===== src/rtl/fifo_read_drain_if.sv =====
// Downstream valid/ready stream carrying words drained from the async FIFO.
//   m_valid : word present on m_data (driven by the drain block)
//   m_data  : head word of the drain buffer
//   m_ready : downstream accepts the word on this edge
// master = drain block side, slave = downstream consumer side.
interface fifo_read_drain_if #(
  parameter int DSIZE = 8
);
  logic             m_valid;
  logic [DSIZE-1:0] m_data;
  logic             m_ready;

  modport master (output m_valid, output m_data, input m_ready);
  modport slave  (input m_valid, input m_data, output m_ready);
endinterface


===== src/rtl/fifo_read_drain.sv =====
// Read-side consumer of the asynchronous FIFO. Pops words while a slot is
// free in a 2-entry skid buffer (head H, tail T) and presents them as a
// valid/ready stream. Counts words accepted downstream.
//   rclk, rrst : read clock, synchronous active-high reset
//   en         : pop enable (buffered words still drain when low)
//   rempty     : FIFO empty flag
//   rdata      : FIFO head word (first-word-fall-through)
//   rinc       : FIFO pop strobe (combinational)
//   m          : output stream (m_valid / m_data / m_ready)
//   occ        : buffer occupancy 0..2
//   word_cnt   : accepted-word counter, wraps
module fifo_read_drain #(
  parameter int DSIZE = 8,
  parameter int CNT_W = 16
) (
  input  logic             rclk,
  input  logic             rrst,
  input  logic             en,
  input  logic             rempty,
  input  logic [DSIZE-1:0] rdata,
  output logic             rinc,
  fifo_read_drain_if.master m,
  output logic [1:0]       occ,
  output logic [CNT_W-1:0] word_cnt
);

  typedef enum logic [1:0] {
    EMPTY = 2'd0,
    ONE   = 2'd1,
    FULL  = 2'd2
  } state_t;

  state_t           state;
  logic [DSIZE-1:0] h;
  logic [DSIZE-1:0] t;
  logic             acc;

  // Pop decision looks only at registered occupancy, never at m_ready,
  // so downstream ready has no combinational path into the FIFO.
  assign rinc      = !rrst && en && !rempty && (state != FULL);
  assign acc       = m.m_valid && m.m_ready;
  assign m.m_valid = (state != EMPTY);
  assign m.m_data  = h;
  assign occ       = state;

  always_ff @(posedge rclk) begin
    if (rrst) begin
      state    <= EMPTY;
      h        <= '0;
      t        <= '0;
      word_cnt <= '0;
    end else begin
      if (acc) word_cnt <= word_cnt + CNT_W'(1);
      // rdata is only ever captured under rinc, so FIFO garbage while
      // empty can never land in H or T.
      case (state)
        EMPTY: begin
          if (rinc) begin
            h     <= rdata;
            state <= ONE;
          end
        end
        ONE: begin
          if (rinc && acc) begin
            h <= rdata;                // head leaves, new word replaces it
          end else if (rinc) begin
            t     <= rdata;
            state <= FULL;
          end else if (acc) begin
            state <= EMPTY;
          end
        end
        FULL: begin
          if (acc) begin
            h     <= t;                // promote tail; no pop possible here
            state <= ONE;
          end
        end
        default: state <= EMPTY;
      endcase
    end
  end

endmodule

===== src/flat_wrapper.sv =====
// flat-port wrapper written by rule: the top's interface ports become plain ports
module fifo_read_drain_flat 
#(
  parameter int DSIZE = 8,
  parameter int CNT_W = 16
)
  (rclk, rrst, en, rempty, rdata, rinc, occ, word_cnt, m_m_valid, m_m_data, m_m_ready);
  fifo_read_drain_if #(.DSIZE(DSIZE)) m_i ();
  input  logic rclk;
  input  logic rrst;
  input  logic en;
  input  logic rempty;
  input  logic [DSIZE-1:0] rdata;
  output logic rinc;
  output logic [1:0] occ;
  output logic [CNT_W-1:0] word_cnt;
  output wire logic [$bits(m_i.m_valid)-1:0] m_m_valid;
  output wire logic [$bits(m_i.m_data)-1:0] m_m_data;
  input wire logic [$bits(m_i.m_ready)-1:0] m_m_ready;
  assign m_m_valid = m_i.m_valid;
  assign m_m_data = m_i.m_data;
  assign m_i.m_ready = m_m_ready;
  fifo_read_drain #(.DSIZE(DSIZE), .CNT_W(CNT_W)) u_core (.rclk(rclk), .rrst(rrst), .en(en), .rempty(rempty), .rdata(rdata), .rinc(rinc), .m(m_i), .occ(occ), .word_cnt(word_cnt));
endmodule

===== config.mk =====
export PLATFORM = ihp-sg13g2
export DESIGN_NAME = fifo_read_drain_flat
export DESIGN_NICKNAME = d
export VERILOG_FILES = /design/src/rtl/fifo_read_drain_if.sv /design/src/rtl/fifo_read_drain.sv /design/src/flat_wrapper.sv
export SDC_FILE = /design/constraint.sdc
export NUM_CORES = 1
export LEC_CHECK = 0
export BUFFER_PORTS_ARGS = -buffer_cell sg13g2_buf_2
export CAP_MARGIN = 20
export CORE_ASPECT_RATIO = 1.2
export CORE_MARGIN = 20
export CORE_UTILIZATION = 40
export CTS_BUF_LIST = sg13g2_buf_4
export CTS_CLUSTER_SIZE = 5
export DETAILED_ROUTE_END_ITERATION = 10
export PLACE_DENSITY = 0.71
export SLEW_MARGIN = 10
export SYNTH_ARGS = -nofsm -noshare
export SYNTH_HDL_FRONTEND = slang
export SYNTH_SLANG_ARGS = --single-unit

===== constraint.sdc =====
create_clock -name rclk -period 1.75 [get_ports rclk]
set_clock_uncertainty 0.2 [all_clocks]
set_input_delay 0.35 -clock rclk [delete_from_list [all_inputs] [get_ports rclk]]
set_output_delay 0.35 -clock rclk [all_outputs]
set_load 0.005 [all_outputs]

==> run summary <==
The post-cts hold buffer count came out at 0. Across all hold checks on the routed design, the worst slack comes to between 90 and 100 ps. The warning count from the yosys run is 1. The remaining number of nets flagged by the antenna check after routing came out at 0. The number of top-level design ports came out at between 40 and 50. Counting every sink on the clock net gives 34. Setup violations remaining at the end of the flow were counted as 0. In this run the core area contains 25 standard-cell rows. Entering global routing, the biggest net connects 9 pins. Total power for the finished layout comes to 1.54 mW. The longest clock path from root to sink contains 2 buffers. For the finished layout, the period the worst path requires is roughly 1500 ps. The final wirelength is ~6 mm. The number of standard cells after synthesis is between 150 and 200. The total power density per cell area is a little under 400 mW/mm^2. The H-tree depth came out at 3. The root buffer cell chosen for the clock tree is sg13g2_buf_4.

Based on the critical path, the design can be clocked at up to ~690 MHz. The worst hold path belongs to the class flip-flop to flip-flop. The data required time of the critical path is approximately 1600 ps.

The element type at the critical path start is a flip-flop. The count of placed standard cells in the final layout, fillers left out came out at between 200 and 300. The number of vias in the routed layout is around 1500.

The pre-antenna-repair detailed-routing pass consisted of 4 iterations. The critical path capture point type is a flip-flop. The switching share of power came out at between 10% and 20%.

The clock latency at the later pin of the worst-skew pair is 220 ps. The critical path data arrival time came out at 1350 ps. The maximum fanout along the worst path came out at 6. The internal power summed over all cells came out at roughly 1.3 mW. The hold violation total from the final report is 0.

The worst-case setup slack after placement is 194 ps. The share of synthesized area in the top cell type comes to between 50 and 60%. The total negative setup slack came out at 0 ps. The critical path is of the flip-flop to flip-flop type. The cell area after synthesis came out at ~0.0032 sq mm. The via count of the first global-routing pass came out at 1555. The sequential standard cell area came out at between 0.0015 and 0.002 sq mm. The clock group share of total power is between 20% and 30%. The count of buffers inserted at the top-level ports is 40.

The floorplan die height is 138 microns. The share of the clock period used by the worst path after layout is a little over four fifths. Post-CTS timing repair inserted 0 buffers for setup. The number of tap cells inserted is 0. In this run, CTS created clock tree buffers numbering 9. Summing all multi-input logic gate instances after layout gives 0.00140 sq mm.

Dividing the detail-routed wire length by the instance count gives 21.2 microns. Detailed placement finished with a half-perimeter wire length of 4.86 mm. Clock-pin slew was measured on the worst setup and hold paths at 40 ps. After synthesis, the cell types taking the most area are sg13g2_dfrbpq_1 (52%), sg13g2_nor3_1 (5.7%), sg13g2_nand2_1 (5.4%), sg13g2_a21oi_1 (4.2%), sg13g2_a221oi_1 (3.6%). The area growth from synthesis to layout is 24.1%. The total number of nets in the final design came out at 291. The average footprint of a synthesized cell came out at roughly 17 sq um. The distinct cell type count after synthesis is 29. For this run, the total global-route usage over all layers was measured as under 10%. The final max-slew violation count is 0. The net switching power came out at roughly 0.24 mW. The initial antenna violation count is 0. After filler insertion, the fill cell instance count of the layout stands at ~460. In this run, post-CTS repair resized a total of 0 instances. The number of violations reported at the end of detailed-routing iteration 0 is 75.

The total of flip-flops plus latches after synthesis is 34. The tool flagged a number of max-cap violations equal to 0. The combinational share of power came out at between 5 and 6%.

The cell count after placement is approximately 270. The most frequent standard cell in the layout excluding fill and tap cells is sg13g2_buf_2. The die is between 100 and 150 microns wide. The flow ran to the end, and the final reports show no timing, DRC or antenna violations.

Summed over all cells, the static leakage comes to around 240 nW. IR analysis of the VDD net gives a maximum drop of between 8 and 9 mV. For this run, design rule violations remaining after detail routing come to 0. The fraction of the yosys area taken by sequential cells came out at between 50% and 60%.

The routability congestion estimate from global placement is 0.490. The first-pass GRT wire length is ~9.7 mm. Setup repair after global routing left no endpoint under its margin. The prevailing post-synth register cell is sg13g2_dfrbpq_1. Setup slack on the critical path of the routed design comes to a little under 300 ps. The core area is 0.00767 sq mm.

The total inserted antenna cells came out at 0. Summed over all layers, the global routing overflow is 0. The number of max-fanout violations in the final report is 0. The library cells used most frequently in the layout, excluding fill and tap cells, are sg13g2_buf_2 (40), sg13g2_dfrbpq_1 (34), sg13g2_tiehi (34). The initial utilization of the core area, before any placement, comes to around two fifths. TritonCTS built the clock tree. The area enclosed by the die boundary came out at ~0.017 sq mm. The post-detailed-route via-to-cell ratio came out at between 5 and 6. The worst slew margin relative to its limit came out at 85.1%. The fraction of power consumed by sequential logic is between 60% and 70%.

The fraction of final layout cells sized beyond drive strength 1 came out at 18.8%. The largest total area in the synthesized netlist belongs to sg13g2_dfrbpq_1. For the pin with the worst max-slew slack, the measured transition is approximately 370 ps.
-- cell type report --
class	count	area share [%]
clock buffers	9	3.29
clock inverters	6	0.822
inverters	8	1.10
multi-input cells	138	35.2
flip-flops and latches	34	41.9
tie cells	34	6.21
repair buffers	53	11.5
-- path summary, 6_finish.rpt --
kind                                          from                   to  slack (ps)  cells past startpoint
worst min register to register         u_core.t[2]          u_core.t[2]         100                      2
worst max register to register  u_core.word_cnt[1]  u_core.word_cnt[10]         290                      5
worst max-delay path            u_core.word_cnt[1]  u_core.word_cnt[10]         290                      5
worst min-delay path                   u_core.t[2]          u_core.t[2]         100                      2
-- per-layer routing --
| metal | vias up | wire length [microns] | global-route usage [%] |
|---|---|---|---|
| Metal4 | 0 | 128 | 0 |
| Metal3 | 28 | 2330 | 7.48 |
| Metal1 | 848 | - | - |
| Metal5 | - | 0 | 0 |
| Metal2 | 616 | 3530 | 14.3 |
-- logic make-up after synthesis --
group	Yosys count	synth area share [%]
AND/OR/NAND/NOR	95	27.9
other	1	0.227
flip-flops	34	52.0
XOR/XNOR	8	3.63
AO/OA/AOI/OAI	32	10.5
buffers and inverters	19	4.08
multiplexers	3	1.70
-- through the flow --
| stage | util, % | cell area [sq um] |
|---|---|---|
| after floorplan | - | 3440 |
| after global placement | 49.7 | 3810 |
| after detailed placement | 49.7 | 3810 |
| after CTS | 51.9 | 3980 |
| after global routing | 51.9 | 3980 |
| final | 51.9 | 3980 |
-- sequential cells by signal, summed over array words and instances, names as in the netlist --
name and cells:
u_core.t 8, u_core.m.m_data 8, u_core.occ 2, u_core.word_cnt 16
-- synth_stat cells, types with 2 or more instances --
cell,count
sg13g2_or2_1,3
sg13g2_a21oi_1,15
sg13g2_mux2_1,3
sg13g2_or4_1,4
sg13g2_or3_1,3
sg13g2_inv_1,8
sg13g2_buf_1,10
sg13g2_nand2b_1,2
sg13g2_dfrbpq_1,34
sg13g2_o21ai_1,8
sg13g2_nor2b_1,3
sg13g2_nor2_1,13
sg13g2_nand3_1,3
sg13g2_nor4_2,3
sg13g2_nor3_1,20
sg13g2_xnor2_1,7
sg13g2_nand4_1,4
sg13g2_a221oi_1,8
sg13g2_nand2_1,24
sg13g2_and2_1,8
-- power by group through the flow --
stage | Sequential, mW | Combinational [mW] | Clock (mW)
final | 1.07 | 0.0799 | 0.384
after global placement | 1.09 | 0.0792 | 0
after floorplan | 1.09 | 0.0452 | 0
after CTS | 1.07 | 0.0801 | 0.398
after global routing | 1.07 | 0.0905 | 0.436
after detailed placement | 1.09 | 0.0798 | 0
-- critical path, stage by stage, from the launching register on --
cell and delay [ps]:
sg13g2_dfrbpq_1 240, sg13g2_nand4_1 210, sg13g2_or4_1 300, sg13g2_buf_1 150, sg13g2_or3_1 150, sg13g2_a21oi_1 80
Power figures use the tool's default switching activity.
